===== src/rtl/opm_dac_serializer.sv =====
// Converts the left/right accumulator sums to 13-bit floating-point DAC words and shifts them out serially.
// The frame starts one tick after the cycle-31 strobe. There is no backpressure: a new strobe always restarts the frame.
module opm_dac_serializer (
    input  logic        i_EMUCLK,
    input  logic        i_MRST_n,
    input  logic        i_phi1_NCEN_n,
    input  logic        i_CYCLE_31,
    input  logic [15:0] i_ACC_L,
    input  logic [15:0] i_ACC_R,
    output logic        o_SO,
    output logic        o_SH1,
    output logic        o_SH2,
    output logic [12:0] o_FLOAT_L,
    output logic [12:0] o_FLOAT_R
);

    typedef enum logic {IDLE, SEND} state_t;

    state_t      state;
    logic [31:0] shift_reg;
    logic [4:0]  slot;
    logic [12:0] float_l;
    logic [12:0] float_r;

    // A 1 in d[i] marks a non-redundant sign bit at position i. The shift must push the highest such bit below bit 10.
    function automatic logic [12:0] to_float(input logic [15:0] x);
        logic [5:0] d;
        logic [2:0] s;
        logic [9:0] m;
        d = x[15:10] ^ x[14:9];
        s = 3'd0;
        for (int i = 0; i < 6; i++)
            if (d[i]) s = 3'(i + 1);
        case (s)
            3'd0:    m = x[9:0];
            3'd1:    m = x[10:1];
            3'd2:    m = x[11:2];
            3'd3:    m = x[12:3];
            3'd4:    m = x[13:4];
            3'd5:    m = x[14:5];
            default: m = x[15:6];
        endcase
        return {s + 3'd1, m};
    endfunction

    assign float_l = to_float(i_ACC_L);
    assign float_r = to_float(i_ACC_R);

    always_ff @(posedge i_EMUCLK) begin
        if (!i_phi1_NCEN_n) begin
            if (!i_MRST_n) begin
                state     <= IDLE;
                shift_reg <= '0;
                slot      <= '0;
                o_SO      <= 1'b0;
                o_SH1     <= 1'b0;
                o_SH2     <= 1'b0;
                o_FLOAT_L <= '0;
                o_FLOAT_R <= '0;
            end else if (i_CYCLE_31) begin
                o_FLOAT_L <= float_l;
                o_FLOAT_R <= float_r;
                shift_reg <= {float_r, 3'b000, float_l, 3'b000};
                slot      <= '0;
                state     <= SEND;
                o_SO      <= 1'b0;
                o_SH1     <= 1'b0;
                o_SH2     <= 1'b0;
            end else if (state == SEND) begin
                o_SO      <= shift_reg[0];
                shift_reg <= {1'b0, shift_reg[31:1]};
                o_SH1     <= (slot == 5'd15);
                o_SH2     <= (slot == 5'd31);
                // The 5-bit counter wraps to 0 after slot 31.
                slot      <= slot + 5'd1;
                if (slot == 5'd31)
                    state <= IDLE;
            end else begin
                o_SO  <= 1'b0;
                o_SH1 <= 1'b0;
                o_SH2 <= 1'b0;
            end
        end
    end

endmodule


===== config.mk =====
export PLATFORM = asap7
export DESIGN_NAME = opm_dac_serializer
export DESIGN_NICKNAME = d
export VERILOG_FILES = /design/src/rtl/opm_dac_serializer.sv
export SDC_FILE = /design/constraint.sdc
export NUM_CORES = 1
export LEC_CHECK = 0
export ABC_AREA = 1
export BUFFER_PORTS_ARGS = -buffer_cell BUFx4_ASAP7_75t_R
export CAP_MARGIN = 20
export CORE_ASPECT_RATIO = 0.75
export CORE_MARGIN = 2
export CORE_UTILIZATION = 40
export CORNER = BC
export CTS_BUF_LIST = BUFx4_ASAP7_75t_R BUFx8_ASAP7_75t_R BUFx16f_ASAP7_75t_R
export DETAILED_ROUTE_END_ITERATION = 7
export GPL_ROUTABILITY_DRIVEN = 0
export SETUP_SLACK_MARGIN = 40.0
export SKIP_LAST_GASP = 1
export SYNTH_ARGS = -nofsm -noshare
export SYNTH_HDL_FRONTEND = slang
export SYNTH_SLANG_ARGS = --single-unit

===== constraint.sdc =====
# times in ps, capacitances in fF
create_clock -name i_EMUCLK -period 260 [get_ports i_EMUCLK]
set_input_delay 0 -clock i_EMUCLK [delete_from_list [all_inputs] [get_ports i_EMUCLK]]
set_output_delay 0 -clock i_EMUCLK [all_outputs]
set_load 5 [all_outputs]

===== asap7_excerpts/config.mk =====
# Excerpt of asap7/config.mk
# The design's config.mk overrides what is set with ?=.
export DONT_USE_CELLS          = *x1p*_ASAP7* *xp*_ASAP7*
export DONT_USE_CELLS          += SDF* ICG*
export MIN_ROUTING_LAYER       ?= M2
export MIN_CLK_ROUTING_LAYER   ?= M4
export MAX_ROUTING_LAYER       ?= M7

===== asap7_excerpts/tech.lef =====
# Excerpt of asap7/lef/asap7_tech_1x_201209.lef
LAYER M1
  TYPE ROUTING ;
  DIRECTION VERTICAL ;
  PITCH 0.036 ;
  WIDTH 0.018 ;
END M1
LAYER M2
  TYPE ROUTING ;
  DIRECTION HORIZONTAL ;
  WIDTH 0.018 ;
  PITCH 0.045 0.036 ;
END M2
LAYER M3
  TYPE ROUTING ;
  DIRECTION VERTICAL ;
  PITCH 0.036 ;
  WIDTH 0.018 ;
END M3
LAYER M4
  TYPE ROUTING ;
  DIRECTION HORIZONTAL ;
  PITCH 0.048 ;
  WIDTH 0.024 ;
END M4
LAYER M5
  TYPE ROUTING ;
  DIRECTION VERTICAL ;
  PITCH 0.048 ;
  WIDTH 0.024 ;
END M5
LAYER M6
  TYPE ROUTING ;
  DIRECTION HORIZONTAL ;
  PITCH 0.064 ;
  WIDTH 0.032 ;
END M6
LAYER M7
  TYPE ROUTING ;
  DIRECTION VERTICAL ;
  PITCH 0.064 ;
  WIDTH 0.032 ;
  TYPE ROUTING ;
  DIRECTION VERTICAL ;
END M7
# Excerpt of asap7/lef/asap7sc7p5t_28_R_1x_220121a.lef
SITE asap7sc7p5t
  CLASS CORE ;
  SIZE 0.054 BY 0.270 ;
END asap7sc7p5t

===== asap7_excerpts/setRC.tcl =====
# Excerpt of asap7/setRC.tcl
# kohm/um and fF/um, for estimates until the routed wires are extracted.
set_layer_rc -layer M2 -resistance 4.62311E-02 -capacitance 1.84542E-01
set_layer_rc -layer M3 -resistance 3.63251E-02 -capacitance 1.53955E-01
set_layer_rc -layer M4 -resistance 2.03083E-02 -capacitance 1.89434E-01
set_layer_rc -layer M5 -resistance 1.93005E-02 -capacitance 1.71593E-01
set_layer_rc -layer M6 -resistance 1.18619E-02 -capacitance 1.76146E-01
set_layer_rc -layer M7 -resistance 1.25311E-02 -capacitance 1.47030E-01
set_wire_rc -signal -resistance 3.23151E-02 -capacitance 1.73323E-01
set_wire_rc -clock -resistance 5.13971E-02 -capacitance 1.44549E-01

===== asap7_excerpts/cells.lib =====
/* Excerpt of the cell library that the flow read, with its values unchanged. Cells: for some kinds
   of gate, the type with the most total area after synthesis of the first run. Some cells of the
   worst setup path after synthesis of the first run are included. Some of that path's arcs have
   their delay table, in full. Further tables are examples, with their first few index points only.
   Units and nominal conditions, the same in each file, are given once. Everything else is left out.
   */
/* asap7/lib/NLDM/asap7sc7p5t_OA_RVT_FF_nldm_211120.lib.gz */
library (asap7sc7p5t_OA_RVT_FF_nldm_211120) {
  delay_model : table_lookup;
  capacitive_load_unit (1,ff);
  leakage_power_unit : "1pW";
  time_unit : "1ps";
  voltage_unit : "1V";
  nom_temperature : 0;
  nom_voltage : 0.77;
  operating_conditions (PVT_0P77V_0C) {
    process : 1;
    temperature : 0;
    voltage : 0.77;
  }
  lu_table_template (delay_template_7x7_x1) {
    variable_1 : input_net_transition;
    variable_2 : total_output_net_capacitance;
  }
  cell (OAI21x1_ASAP7_75t_R) {
    area : 0.11664;
    leakage_power () {
      value : 91.5746;
    }
    pin (Y) {
      direction : output;
      function : "(!A1 * !A2) + (!B)";
      timing () {
        related_pin : "A2";
        timing_sense : negative_unate;
        timing_type : combinational;
        cell_rise (delay_template_7x7_x1) {
          index_1 ("5, 10, 20, 40, 80, 160, 320");
          index_2 ("0.72, 1.44, 2.88, 5.76, 11.52, 23.04, 46.08");
          values ( \
            "7.62249, 9.5004, 13.1941, 20.5259, 35.1274, 64.3086, 122.646", \
            "8.79694, 10.7015, 14.4116, 21.754, 36.3768, 65.5727, 123.861", \
            "10.6223, 12.7978, 16.8088, 24.1873, 38.8103, 68.0325, 126.366", \
            "13.2696, 15.9262, 20.5735, 28.794, 43.4584, 72.717, 131.206", \
            "17.2274, 20.5181, 26.2519, 36.0986, 52.9224, 82.4706, 140.835", \
            "23.354, 27.4966, 34.5892, 46.7621, 66.4664, 100.974, 160.968", \
            "32.9131, 38.2257, 47.4283, 62.7154, 87.3468, 128.026, 197.173" \
          );
        }
      }
    }
    pin (A1) {
      direction : input;
      capacitance : 1.23921;
    }
    pin (A2) {
      direction : input;
      capacitance : 1.07892;
    }
    pin (B) {
      direction : input;
      capacitance : 1.37889;
    }
  }
}
/* asap7/lib/NLDM/asap7sc7p5t_SIMPLE_RVT_FF_nldm_211120.lib.gz */
library (asap7sc7p5t_SIMPLE_RVT_FF_nldm_250407) {
  lu_table_template (delay_template_7x7) {
    variable_1 : input_net_transition;
    variable_2 : total_output_net_capacitance;
  }
  cell (NAND3x1_ASAP7_75t_R) {
    area : 0.16038;
    cell_leakage_power : 109.163;
    leakage_power () {
      value : 109.163;
    }
    pin (Y) {
      direction : output;
      function : "(!A) + (!B) + (!C)";
      timing () {
        related_pin : "A";
        timing_sense : negative_unate;
        timing_type : combinational;
        cell_rise (delay_template_7x7) {
          index_1 ("5, 10, 20, 40, 80, 160, 320");
          index_2 ("0.72, 1.44, 2.88, 5.76, 11.52, 23.04, 46.08");
          values ( \
            "7.12961, 9.28674, 13.3664, 21.1675, 36.4305, 66.7343, 127.234", \
            "8.72899, 10.8343, 14.9172, 22.7867, 38.1283, 68.4893, 129.019", \
            "11.1919, 13.8669, 18.2093, 26.0992, 41.4956, 71.9561, 132.534", \
            "14.7761, 18.2424, 23.8799, 32.908, 48.3704, 78.898, 139.546", \
            "20.2389, 24.7138, 32.1917, 43.9108, 62.196, 92.8937, 153.411", \
            "28.9161, 34.7815, 44.5006, 59.8166, 83.8355, 120.64, 181.924", \
            "43.3181, 50.9037, 63.4919, 83.7438, 115.192, 163.625, 237.752" \
          );
        }
      }
    }
    pin (A) {
      direction : input;
      capacitance : 1.42068;
    }
    pin (B) {
      direction : input;
      capacitance : 1.38196;
    }
    pin (C) {
      direction : input;
      capacitance : 1.33341;
    }
  }
}
/* asap7/lib/NLDM/asap7sc7p5t_SEQ_RVT_FF_nldm_220123.lib */
library (asap7sc7p5t_SEQ_RVT_FF_nldm_220123) {
  power_lut_template (passive_power_template_7x1) {
    variable_1 : input_transition_time;
  }
  cell (DFFHQNx1_ASAP7_75t_R) {
    area : 0.2916;
    leakage_power () {
      value : 150.698;
    }
    pin (QN) {
      direction : output;
      function : "IQN";
    }
    pin (CLK) {
      direction : input;
      capacitance : 0.52201;
      internal_power () {
        when : "(!D * !QN)";
        fall_power (passive_power_template_7x1) {
          index_1 ("5, 10");
          values ( \
            "0.729938, 0.724046" \
          );
        }
      }
    }
    pin (D) {
      direction : input;
      capacitance : 0.62135;
    }
    ff (IQN,IQNN) {
      clocked_on : "CLK";
      next_state : "!D";
    }
  }
}

Word-level counts from Yosys, hierarchy flattened
Cells that the tools add are included.
{"block": "totals", "ff_bits": 67, "output_inout_bits": 29, "elab_cells": 59}
{"block": "classes", "n_eq_ne": 14, "addsub": 3, "muxes": 22, "bitwise": 5, "reduce_logical": 6}
{"operator": "10-bit one-hot mux with 6 select lines", "count": 2}
{"operator": "32-bit 2-to-1 mux", "count": 2}
{"operator": "3-bit 2-to-1 mux", "count": 9}
{"operator": "13-bit 2-to-1 mux", "count": 2}
{"operator": "3-bit by 2-bit equality test with 1-bit output, second input constant", "count": 4}
{"operator": "3-bit equality test, second input constant", "count": 4}
{"operator": "6-bit XOR", "count": 2}
{"operator": "3-bit by 1-bit adder with 3-bit output, second input constant", "count": 2}
{"operator": "3-bit by 1-bit equality test with 1-bit output, second input constant", "count": 2}
{"operator": "3-bit logical NOT", "count": 2}
{"operator": "5-bit by 1-bit adder with 5-bit output, second input constant", "count": 1}
{"operator": "5-bit by 4-bit equality test with 1-bit output, second input constant", "count": 1}
{"operator": "5-bit equality test, second input constant", "count": 1}
{"operator": "1-bit 2-to-1 mux", "count": 5}
{"operator": "5-bit 2-to-1 mux", "count": 1}
{"operator": "2-bit AND reduction", "count": 2}
{"operator": "3-bit by 1-bit != test with 1-bit output, second input constant", "count": 1}
{"operator": "1-bit inverter", "count": 3}
{"operator": "3-bit OR reduction", "count": 1}
{"operator": "2-bit 2-to-1 mux", "count": 1}
{"operator": "2-bit by 1-bit != test with 1-bit output, second input constant", "count": 1}
{"operator": "2-bit OR reduction", "count": 1}

Logic depth before layout (Yosys ltp)
Gate-level depths: netlist of the first run.
{"block": "logic_depth", "ltp_word": 10, "mapped_depth": 11, "depth_no_buf": 11}

Worst setup path before layout of the first run
Ideal clock, no wire load.
{"block": "synth_timing", "kind": "input -> register", "from": "input i_ACC_L[11]", "to": "register shift_reg[7]", "n_path_buf": 2, "setup_slack_ps": 72.7, "arrival_time_ps": 176.1, "setup_time_ps": 11.2, "cell_stages": 11, "path_cell_list": "BUFx2 XNOR2x2 NAND2x1 AOI21x1 INVx2 NOR2x2 BUFx6f NAND3x1 NAND3x1 OAI21x1 OAI21x1"}
{"block": "synth_via", "elab_chain_len": 9, "elab_cells_between_ends": 14, "cone_classes": "5 x eq/ne; 7 x mux; 1 x bitwise; 1 x reduce/logical"}
{"item": "from (decl)", "line": "8", "source": "input logic [15:0] i_ACC_L,"}
{"item": "6-bit XOR *", "line": "30", "source": "d = x[15:10] ^ x[14:9];"}
{"item": "2-bit 2-to-1 mux", "line": "33", "source": "if (d[i]) s = 3'(i + 1);"}
{"item": "3-bit 2-to-1 mux * (4 in series)", "line": "33"}
{"item": "3-bit equality test, or another cell as far along", "line": "34", "source": "case (s)"}
{"item": "10-bit one-hot mux with 6 select lines *", "line": "34"}
{"item": "32-bit 2-to-1 mux *", "line": "60", "source": "end else if (i_CYCLE_31) begin"}
{"item": "to (signal assigned)", "line": "63", "source": "shift_reg <= {float_r, 3'b000, float_l, 3'b000};"}
{"item": "to (signal assigned)", "line": "71", "source": "shift_reg <= {1'b0, shift_reg[31:1]};"}
{"item": "to (decl)", "line": "20", "source": "logic [31:0] shift_reg;"}
Every way passes the cells marked *; elsewhere a longest branch is shown, timed or not.
A chain may end at the register's enable or synchronous reset.

Final worst setup path of the first run
{"block": "layout_timing", "from": "input i_ACC_L[15]", "to": "register shift_reg[4]"}
{"block": "layout_via", "elab_chain_len": 5, "elab_cells_between_ends": 10, "cone_classes": "5 x eq/ne; 3 x mux; 1 x bitwise; 1 x reduce/logical"}
{"item": "6-bit XOR *", "line": "30"}
{"item": "3-bit 2-to-1 mux *", "line": "33"}
{"item": "3-bit equality test, or another cell as far along", "line": "34"}
{"item": "10-bit one-hot mux with 6 select lines *", "line": "34"}
{"item": "32-bit 2-to-1 mux *", "line": "60"}
Marked as above.

Use of the excerpt's cells after synthesis of the first run
{"cell_type": "DFFHQNx1", "count": 67, "area_um2": 19.537}
{"cell_type": "OAI21x1", "count": 53, "area_um2": 6.182}
{"cell_type": "NAND3x1", "count": 37, "area_um2": 5.934}
{"cell_type": "types not in the excerpt (25)", "count": 419, "area_um2": 37.252}
{"cell_type": "total", "count": 576, "area_um2": 68.905}

Worst setup path after synthesis of the first run, arc by arc
Ideal clock, no wire load.
{"block": "synth_path_start", "kind": "input -> register", "input_arrival_ps": 0.0}
{"cell_type": "BUFx2", "arc": "A -> Y", "edges": "rise -> rise", "input_transition_ps": 0.0, "fanout": 8, "output_load_fF": 6.70, "arc_delay_ps": 19.0, "t_out_ps": 19.0}
{"cell_type": "XNOR2x2", "arc": "A -> Y", "edges": "rise -> fall", "input_transition_ps": 22.7, "fanout": 2, "output_load_fF": 2.14, "arc_delay_ps": 29.9, "t_out_ps": 48.9}
{"cell_type": "NAND2x1", "arc": "A -> Y", "edges": "fall -> rise", "input_transition_ps": 10.4, "fanout": 2, "output_load_fF": 1.80, "arc_delay_ps": 12.5, "t_out_ps": 61.4}
{"cell_type": "AOI21x1", "arc": "A1 -> Y", "edges": "rise -> fall", "input_transition_ps": 16.4, "fanout": 6, "output_load_fF": 6.13, "arc_delay_ps": 20.7, "t_out_ps": 82.1}
{"cell_type": "INVx2", "arc": "A -> Y", "edges": "fall -> rise", "input_transition_ps": 33.7, "fanout": 3, "output_load_fF": 3.29, "arc_delay_ps": 14.6, "t_out_ps": 96.6}
{"cell_type": "NOR2x2", "arc": "A -> Y", "edges": "rise -> fall", "input_transition_ps": 17.7, "fanout": 3, "output_load_fF": 4.17, "arc_delay_ps": 14.1, "t_out_ps": 110.7}
{"cell_type": "BUFx6f", "arc": "A -> Y", "edges": "fall -> fall", "input_transition_ps": 20.0, "fanout": 10, "output_load_fF": 14.21, "arc_delay_ps": 21.9, "t_out_ps": 132.7}
{"cell_type": "NAND3x1", "arc": "A -> Y", "edges": "fall -> rise", "input_transition_ps": 15.7, "fanout": 1, "output_load_fF": 1.38, "arc_delay_ps": 12.4, "t_out_ps": 145.0}
{"cell_type": "NAND3x1", "arc": "B -> Y", "edges": "rise -> fall", "input_transition_ps": 22.0, "fanout": 1, "output_load_fF": 1.08, "arc_delay_ps": 9.7, "t_out_ps": 154.7}
{"cell_type": "OAI21x1", "arc": "A2 -> Y", "edges": "fall -> rise", "input_transition_ps": 13.5, "fanout": 2, "output_load_fF": 2.16, "arc_delay_ps": 13.3, "t_out_ps": 168.1}
{"cell_type": "OAI21x1", "arc": "A2 -> Y", "edges": "rise -> fall", "input_transition_ps": 19.5, "fanout": 1, "output_load_fF": 0.62, "arc_delay_ps": 8.0, "t_out_ps": 176.1}
{"block": "synth_path_end", "arrival_time_ps": 176.1, "required_time_ps": 248.8, "setup_slack_ps": 72.7}

==> qor.yml, run 1 <==
status:
  status: "completed"
die:
  row_count: 41
  start_util_pct: 41.3
  io_pins: 65
  core_um2: 167
  dieHeight_um: 15.4
  die_area_um2: 294
  chipWidth_um: 19.2
power:
  irDropWorstVdd_mv: 4.48
  powerDensity_mw_per_mm2: 15900
  power.total_mw: 1.29
  cellLeakagePower_nw: 49.8
cts:
  htree_levels: 3
  cts.sinks: 67
  cts_resized: 0
  clk_path_buf_depth: 2
  cts_tree: "done"
  worstSkewPairLatency_ps: 46
  cts_root_buf: "BUFx4"
  holdBufCountCts: 34
  cts_setup_buffers: 0
  cts_buffers: 9
  path_clk_slew_ps: 16
cells_and_area:
  largest_reg_flops: 32
  final_util_pct: 48.5
  antennaDiodeCount: 0
  nets: 701
  area_growth_pct: 17.3
  drive_gt1_share_pct: 28.2
drt:
  wl_m4_um: 132
  ant_nets: 0
  first_pass_iters: 4
  wl_um: 1480
  viasPerCell: 6.67
  wl_per_cell_um: 1.97
  drt-m2-wl_um: 681
  route.m3.wl_um: 620
  route.detailed.drc: 0
  initialDrtViolationCount: 111
  vias: 5016
critical_path:
  end_kind: "register"
  crit_type: "in2reg"
  startpoint_type: "input port"
  cp_data_arrival_time_ps: 247
  worst-path-max-fanout: 9
  worstPathRequired_ps: 304
grt:
  grt_util_m3_pct: 10.8
  gr-usage-m2_pct: 15.6
  grt_busiest_layer: "M2"
  grt_pass1_vias: 4737
  grt_max_degree: 33
  grt_pass1_wl_um: 2390
  grt-ovfl-total: 0
  gr-usage-m4_pct: 2.69
  grt_usage_pct: 6.25
yosys:
  ys_seq_elements: 67
  syn_nets: 612
  yosysWarningCount: 1
  ys_seq_area_share_pct: 28.4
  synth_area_um2: 68.9
  syn-instance-count: 576
  synth.distinct_cells: 28
  synth_area_per_cell_um2: 0.120
run:
  maxCapViolCount: 0
sta:
  slew_headroom_pct: 75.1
  hold_violations: 0
  fmax_mhz: 4920
  fin_crit_sh_pct: 78.2
  setup_violations: 0
  hold_slack_ps: 2.74
  tns_ps: 0
  rsz0062_at_grt: "no"
  worst_pin_slew_ps: 79.8
  finalCriticalPeriod_ps: 203
  skew_ps: 2.63
  slew_violations: 0
min_path:
  hp-class: "in2reg"
place:
  dp_hpwl_um: 1180
  portBuffers: 64
## kinds of logic after synthesis
family                 Yosys count  synth area share (%)
flip-flops                      67                  28.4
AND/OR/NAND/NOR                207                  31.3
buffers and inverters          126                  9.65
AO/OA/AOI/OAI                  158                  26.5
XOR/XNOR                        18                  4.19
## routing by layer
layer | vias to the layer above | share of wire [%]
M7 | - | 0
M6 | 0 | 0
M5 | 0 | 3.4
M4 | 43 | 8.9
M3 | 238 | 42
M2 | 2689 | 46
M1 | 2046 | -
## layout make-up
type	instances	area (um^2)
Fill cell	923	85.9
Multi-Input combinational cell	383	42.7
Sequential cell	67	19.5
Timing Repair Buffer	106	9.77
Inverter	98	4.34
Tap cell	82	2.39
Clock buffer	14	1.94
Clock inverter	2	0.131
## power by group
part / switching (mW) / internal (mW) / leakage (nW)
Clock: 0.141 / 0.189 / 1.72
Combinational: 0.285 / 0.186 / 37.3
Sequential: 0.0210 / 0.465 / 10.8
## path summary, 6_finish.rpt
check / startpoint / slack, ps / end / depth (start not counted)
setup / recovery: i_ACC_L[15] / 57 / shift_reg[4] / 13
hold / removal: i_ACC_R[15] / 3 / o_FLOAT_R[9] / 4
setup reg to reg: state / 79 / shift_reg[30] / 4
hold reg to reg: shift_reg[29] / 37 / shift_reg[29] / 1
## Yosys cell counts
library cell	number	area [um^2]
NAND2x2	1	0.146
XNOR2x2	7	1.12
BUFx5	1	0.117
AO21x1	19	1.66
OAI21x1	53	6.18
NOR2x2	4	0.583
DFFHQNx1	67	19.5
BUFx2	20	1.46
NOR3x1	1	0.160
NAND3x2	2	0.583
NOR2x1	63	5.51
OA21x2	10	1.02
XOR2x2	11	1.76
BUFx6f	2	0.292
AO32x1	15	1.75
AOI21x1	35	4.08
AO22x1	10	1.31
OR2x2	1	0.0875
INVx2	4	0.233
NAND2x1	66	5.77
AND2x2	24	2.10
NAND3x1	37	5.93
AND3x1	8	0.700
BUFx3	5	0.437
AO221x1	3	0.437
INVx1	94	4.11
OA211x2	3	0.350
AOI22x1	10	1.46
## layout by cell type (no fill, tap or decap), types with 10 or more instances in the layout
master / instances
AND2x2: 24
AO21x1: 19
AO22x1: 10
AO32x1: 15
AOI21x1: 35
AOI22x1: 10
BUFx2: 34
BUFx4: 75
DFFHQNx1: 67
INVx1: 94
NAND2x1: 66
NAND3x1: 37
NOR2x1: 63
OA21x2: 10
OAI21x1: 53
XOR2x2: 11
## worst max-delay path: stages
cell	delay, ps
BUFx2	10
BUFx4	19
XNOR2x2	29
NAND2x1	13
INVx1	21
AOI21x1	32
NOR2x1	39
AOI21x1	19
OAI21x1	10
BUFx2	15
OAI21x1	10
BUFx2	19
OAI21x1	8
## metrics by stage
stage          std cells  area (um^2)  worst slack [ps]
2_1_floorplan        576         68.9              72.7
3_3_place_gp         702         76.3              36.5
3_5_place_dp         702         76.3              36.9
4_1_cts              752         80.8              60.7
5_1_grt              752         80.8              50.8
6_report             752         80.8              56.7
Note: power is estimated with default switching activity, not from simulation.
==> inputs of run 2 (changes only) <==
--- a/config.mk
+++ b/config.mk
@@ -5,7 +5,7 @@
 export SDC_FILE = /design/constraint.sdc
 export NUM_CORES = 1
 export LEC_CHECK = 0
-export ABC_AREA = 1
+export ABC_AREA = 0
 export BUFFER_PORTS_ARGS = -buffer_cell BUFx4_ASAP7_75t_R
 export CAP_MARGIN = 20
 export CORE_ASPECT_RATIO = 0.75
==> constraint.sdc (replaced) <==
# times in ps, capacitances in fF
create_clock -name i_EMUCLK -period 173 [get_ports i_EMUCLK]
set_input_delay 0 -clock i_EMUCLK [delete_from_list [all_inputs] [get_ports i_EMUCLK]]
set_output_delay 0 -clock i_EMUCLK [all_outputs]
set_load 5 [all_outputs]
==> run 2 against run 1 <==
Effect of this change: global-route usage grew 0.94 points; flip-flop and latch count is the same; clock power grew 48%; area after synthesis shrank 8.1%; critical path depth shrank 6; die area shrank 6.2%; non-clock buffer count grew 78; largest cell class unchanged; highest routed layer is now M6.
==> qor.yml, run 2 <==
sta:
  slew_violations: 0  # unchanged
  fmax_mhz: 6770
  slew_headroom_pct: 78.4  # +3.4 points
  skew_ps: 2.79  # +0.163 ps
  worst_pin_slew_ps: 69.0  # -10.8 ps
  rsz0062_at_grt: "yes"
  finalCriticalPeriod_ps: 148
  hold_violations: 0  # unchanged
  fin_crit_sh_pct: 85.4
  setup_violations: 0  # unchanged
grt:
  grt_pass1_vias: 5000  # +5.6%
  grt_usage_pct: 7.19  # +0.94 points
  grt_pass1_wl_um: 2620  # +9.6%
  grt_max_degree: 14  # -58%
  grt-ovfl-total: 0  # unchanged
min_path:
  holdPathStages: 5  # +1
  hp-class: "in2reg"
cells_and_area:
  area_growth_pct: 33.8
  final_common_cell: "BUFx3"
  fin_cells: 735  # -2.3%
  final_util_pct: 55.6  # +7.1 points
  antennaDiodeCount: 0  # unchanged
  final_cell_mix: "BUFx3, DFFHQNx1, BUFx4"
  nets: 688  # -1.9%
  largest_reg_flops: 32  # unchanged
  drive_gt1_share_pct: 49.5  # +21 points
die:
  row_count: 39  # -4.9%
  start_util_pct: 41.6  # +0.26 points
  core_um2: 152  # -8.6%
  io_pins: 65  # unchanged
  chipWidth_um: 18.5  # -3.3%
  dieHeight_um: 14.9  # -3.0%
  die_area_um2: 276  # -6.2%
cts:
  cts_buffers: 9  # unchanged
  worstSkewPairLatency_ps: 47  # about the same
  htree_levels: 3  # unchanged
  clk_path_buf_depth: 2  # unchanged
  cts_tree: "done"
  path_clk_slew_ps: 19  # +3 ps
  cts_root_buf: "BUFx4"
  cts.sinks: 67  # unchanged
drt:
  vias: 5523  # +10%
  initialDrtViolationCount: 170  # +53%
  ant_nets: 0  # unchanged
  dr.max_layer_used: "M6"
  wl_per_cell_um: 2.23  # +13%
  wl_m4_um: 219  # +66%
  drt-m2-wl_um: 698  # +2.5%
  wl_um: 1640  # +11%
  route.detailed.drc: 0  # unchanged
  route.m3.wl_um: 678  # +9.4%
  viasPerCell: 7.51  # +13%
  first_pass_iters: 4  # unchanged
status:
  status: "completed"
power:
  powerDensity_mw_per_mm2: 21800  # +37%
  p_int_mw: 1.25  # +49%
  cellLeakagePower_nw: 54.8  # +10%
  power_switching_mw: 0.591  # +32%
  p_sw_share_pct: 32.1  # -2.6 points
  clockPowerShare_pct: 26.6  # +0.9 points
  pwr-share-comb_pct: 34.0  # -2.6 points
  sequentialPowerShare_pct: 39.3  # +1.6 points
  irDropWorstVdd_mv: 6.91  # +54%
critical_path:
  crit_type: "reg2reg"
  end_kind: "register"
  reg2regPathDepth: 7  # +3
  worst-path-max-fanout: 4  # -5
  cp_data_arrival_time_ps: 193  # -54 ps
  startpoint_type: "register"
  worstPathRequired_ps: 218  # -86 ps
yosys:
  synth.distinct_cells: 45  # +61%
  yosysWarningCount: 1  # unchanged
  synth_area_um2: 63.4  # -8.1%
  ys_seq_elements: 67  # unchanged
  synth_top_flop_cell: "DFFHQNx1"
  async_flop_share_pct: 0  # unchanged
  synth_top_area_share_pct: 30.8  # +2.5 points
  synth_area_per_cell_um2: 0.129  # +7.9%
  yosys-top-cells-count: "DFFHQNx1, INVx1, AO21x1"
  syn_nets: 527  # -14%
  ys_seq_area_share_pct: 30.8  # +2.5 points
  yosys-top-cells-area: "DFFHQNx1, AO22x1, AO221x1"
  syn-instance-count: 491  # -15%
  yosys.area.top_type: "DFFHQNx1"
  yosysMostFrequentCell: "DFFHQNx1"
run:
  maxCapViolCount: 0  # unchanged
place:
  dp_hpwl_um: 1260  # +6.5%
  dp.cells: 673  # -4.1%
  portBuffers: 64  # unchanged
[run 2: cell count changes after synthesis, moves of 9 or more]
| cell | previous run | this run |
|---|---|---|
| OAI21x1 | 53 | 17 |
| AO21x1 | 19 | 34 |
| NAND3x1 | 37 | 0 |
| AOI21x1 | 35 | 8 |
| XOR2x2 | 11 | 2 |
| AO221x1 | 3 | 22 |
| OAI22x1 | 0 | 16 |
| AO22x1 | 10 | 29 |
| OA21x2 | 10 | 25 |
| OR3x1 | 0 | 13 |
| INVx1 | 94 | 57 |
| NOR2x1 | 63 | 7 |
| NAND2x1 | 66 | 27 |
[run 2: layout make-up]
cell class	instances	area, um^2
fill	824	67.7
clock buffer	11	1.56
clock inverter	5	0.656
timing repair buffer	184	18.6
sequential	67	19.5
tap	78	2.27
inverter	59	2.78
multi-input combinational	331	39.3
[run 2: power groups by stage]
stage / clock network (mW) / logic [mW] / registers [mW]
6_report: 0.491 / 0.628 / 0.725
2_1_floorplan: 0 / 0.429 / 0.741
5_1_grt: 0.513 / 0.654 / 0.728
3_3_place_gp: 0 / 0.572 / 0.747
3_5_place_dp: 0 / 0.573 / 0.746
4_1_cts: 0.497 / 0.613 / 0.725
[run 2: per-stage QoR]
stage | TNS [ps] | hold slack (ps) | worst slack, ps | total power, mW | area [um^2]
2_1_floorplan | -6.65 | 2.63 | -5.25 | 1.17 | 66.0
3_5_place_dp | -570 | 24.7 | -22.7 | 1.32 | 77.0
6_report | 0 | 2.69 | 25.3 | 1.84 | 84.7
3_3_place_gp | -522 | 24.1 | -20.6 | 1.32 | 77.0
5_1_grt | 0 | 0.335 | 20.6 | 1.90 | 84.7
4_1_cts | 0 | 0.542 | 26.8 | 1.84 | 83.4
[run 2: routing by layer]
| layer | global-route usage [%] | vias to the layer above |
|---|---|---|
| M1 | - | 2154 |
| M2 | 18.7 | 2902 |
| M3 | 11.8 | 407 |
| M4 | 3.21 | 56 |
| M5 | 1.67 | 4 |
| M6 | 0 | 0 |
| M7 | 0 | - |
[run 2: worst max-delay path, cell delays in order (launching register included)]
cell and delay, ps:
DFFHQNx1 46, NOR2x2 14, INVx3 10, NAND2x2 14, BUFx6f 16, OAI22x1 10, OR3x1 21, OA21x2 13
[run 2: timing repair]
item	4_1_cts	5_1_grt
setup buffers	14	6
endpoints found under the hold margin	26	0
cloned	2	0
pin swaps	19	15
endpoints found under the setup margin	46	44
gates resized for setup	24	14
hold buffers	24	0
[run 2: logic make-up (layout without fill, tap and decap cells)]
family	Yosys count	after routing	share of synthesized area [%]
AO/OA/AOI/OAI	211	211	42.2
AND/OR/NAND/NOR	115	116	16.8
buffers and inverters	94	259	9.11
flip-flops	67	67	30.8
XOR/XNOR	4	4	1.01
[run 2: final timing paths]
path	startpoint	to	slack (ps)
min	i_ACC_R[1]	o_FLOAT_R[0]	3
max reg2reg	state	shift_reg[3]	25
max	state	shift_reg[3]	25
min reg2reg	shift_reg[19]	shift_reg[18]	34
==> inputs of run 3 (changes only) <==
--- a/config.mk
+++ b/config.mk
@@ -15,6 +15,7 @@
 export CTS_BUF_LIST = BUFx4_ASAP7_75t_R BUFx8_ASAP7_75t_R BUFx16f_ASAP7_75t_R
 export DETAILED_ROUTE_END_ITERATION = 7
 export GPL_ROUTABILITY_DRIVEN = 0
+export RECOVER_POWER = 25
 export SETUP_SLACK_MARGIN = 40.0
 export SKIP_LAST_GASP = 1
 export SYNTH_ARGS = -nofsm -noshare
==> run 3 against run 2 <==
Effect of this change: die area unchanged; combinational power down 0.8%; utilization down 0.20 points; fmax up 0.47%; critical endpoint unchanged; wire length down 0.24%; register-to-register slack about the same; hold slack worse by 0.42 ps; largest power group unchanged; sequential share of layout area up 0.084 points; sequential power about the same; flip-flop and latch count unchanged.
==> qor.yml, run 3 (synthesis gave the netlist of run 2 again) <==
status:
  status: "completed"
drt:
  viasPerCell: 7.47  # -0.53%
  route.detailed.drc: 0  # unchanged
  wl_per_cell_um: 2.23  # -0.24%
  vias: 5494  # -0.53%
  drt-m2-wl_um: 699  # +0.14%
  first_pass_iters: 4  # unchanged
  ant_nets: 0  # unchanged
  route.m3.wl_um: 678  # unchanged
  initialDrtViolationCount: 179  # +5.3%
  wl_um: 1640  # -0.24%
  wl_m4_um: 216  # -1.4%
critical_path:
  end_kind: "register"
  worst-path-max-fanout: 4  # unchanged
  crit_type: "reg2reg"
  cp_data_arrival_time_ps: 193  # about the same
  startpoint_type: "register"
  worstPathRequired_ps: 219  # about the same
die:
  core_um2: 152  # unchanged
  row_count: 39  # unchanged
  start_util_pct: 41.6  # unchanged
  die_area_um2: 276  # unchanged
  io_pins: 65  # unchanged
  dieHeight_um: 14.9  # unchanged
  chipWidth_um: 18.5  # unchanged
cts:
  cts_buffers: 9  # unchanged
  worstSkewPairLatency_ps: 47  # about the same
  clk_path_buf_depth: 2  # unchanged
  cts.sinks: 67  # unchanged
  cts_tree: "done"
  path_clk_slew_ps: 18  # about the same
  htree_levels: 3  # unchanged
  cts_root_buf: "BUFx4"
place:
  portBuffers: 64  # unchanged
  pre_cts_ws_ps: -22.7  # unchanged
  dp.cells: 673  # unchanged
  placed_cell_area_um2: 77.0  # unchanged
  dp_hpwl_um: 1260  # unchanged
sta:
  fmax_mhz: 6800  # +0.47%
  setup_violations: 0  # unchanged
  fin_crit_sh_pct: 85.0  # -0.40 points
  tns_ps: 0  # unchanged
  slew_violations: 0  # unchanged
  finalCriticalPeriod_ps: 147  # -0.691 ps
  worst_pin_slew_ps: 70.3  # +1.31 ps
  skew_ps: 2.72  # -0.0748 ps
  worst_slack_ps: 26.0  # +0.691 ps
  slew_headroom_pct: 78.0  # -0.41 points
  hold_violations: 0  # unchanged
  rsz0062_at_grt: "yes"
grt:
  grt_usage_pct: 7.19  # unchanged
  grt_pass1_wl_um: 2620  # unchanged
  grt-ovfl-total: 0  # unchanged
  grt_pass1_vias: 5000  # unchanged
  grt_max_degree: 14  # unchanged
cells_and_area:
  final_cell_area_um2: 84.4  # -0.36%
  largest_reg_flops: 32  # unchanged
  final_cell_mix: "BUFx3, BUFx4, DFFHQNx1"
  nets: 688  # unchanged
  final_common_cell: "BUFx3"
  area_growth_pct: 33.3
  fin_cells: 735  # unchanged
  antennaDiodeCount: 0  # unchanged
  drive_gt1_share_pct: 49.2  # -0.30 points
power:
  powerDensity_mw_per_mm2: 21800  # +0.13%
  power.total_mw: 1.84  # -0.23%
  irDropWorstVdd_mv: 6.91  # about the same
  cellLeakagePower_nw: 54.4  # -0.79%
min_path:
  hp-class: "in2reg"
run:
  maxCapViolCount: 0  # unchanged
[run 3: metal layers]
layer | track usage [%] | part of all wire, % | vias up
M3 | 11.8 | 41 | 395
M6 | 0 | 0 | 0
M5 | 1.67 | 2.6 | 0
M4 | 3.21 | 13 | 52
M1 | - | - | 2154
M7 | 0 | 0 | -
M2 | 18.7 | 43 | 2893
[run 3: metrics by stage]
stage                     hold slack (ps)  utilization (%)
after floorplan                      2.63                -
after global placement               24.1             50.5
after detailed placement             24.7             50.5
after CTS                           0.542             54.8
after global routing                0.335             55.4
final                                2.27             55.4
[run 3: worst max-delay path, cell delays in order (launching register included)]
cell,delay (ps)
DFFHQNx1,46
NOR2x2,14
INVx3,10
NAND2x2,14
BUFx6f,16
OAI22x1,10
OR3x1,21
OA21x2,13
[run 3: final timing paths]
check / from / to / slack, ps / cells after the start
hold reg to reg: shift_reg[19] / shift_reg[18] / 34 / 1
setup / recovery: state / shift_reg[3] / 26 / 7
hold / removal: i_ACC_R[1] / o_FLOAT_R[0] / 2 / 5
setup reg to reg: state / shift_reg[3] / 26 / 7
[run 3: final cells by class]
cell class                      count  area [um^2]
Sequential cell                    67         19.5
Clock buffer                       11         1.56
Multi-Input combinational cell    331         39.1
Clock inverter                      5        0.656
Timing Repair Buffer              184         18.5
Tap cell                           78         2.27
Fill cell                         825         68.0
Inverter                           59         2.78
[run 3: repair_timing]
action,CTS,global route
endpoints found under the hold margin,26,0
cloned,2,0
pin swaps,19,15
setup endpoints to repair,46,44
setup buffers,14,6
hold buffers,24,0
resized for setup,24,14
[run 3: power breakdown]
group	internal, mW	switching [mW]	leakage (nW)
combinational	0.321	0.301	41.9
sequential	0.681	0.0442	10.8
clock	0.247	0.245	1.68
total	1.25	0.591	54.4
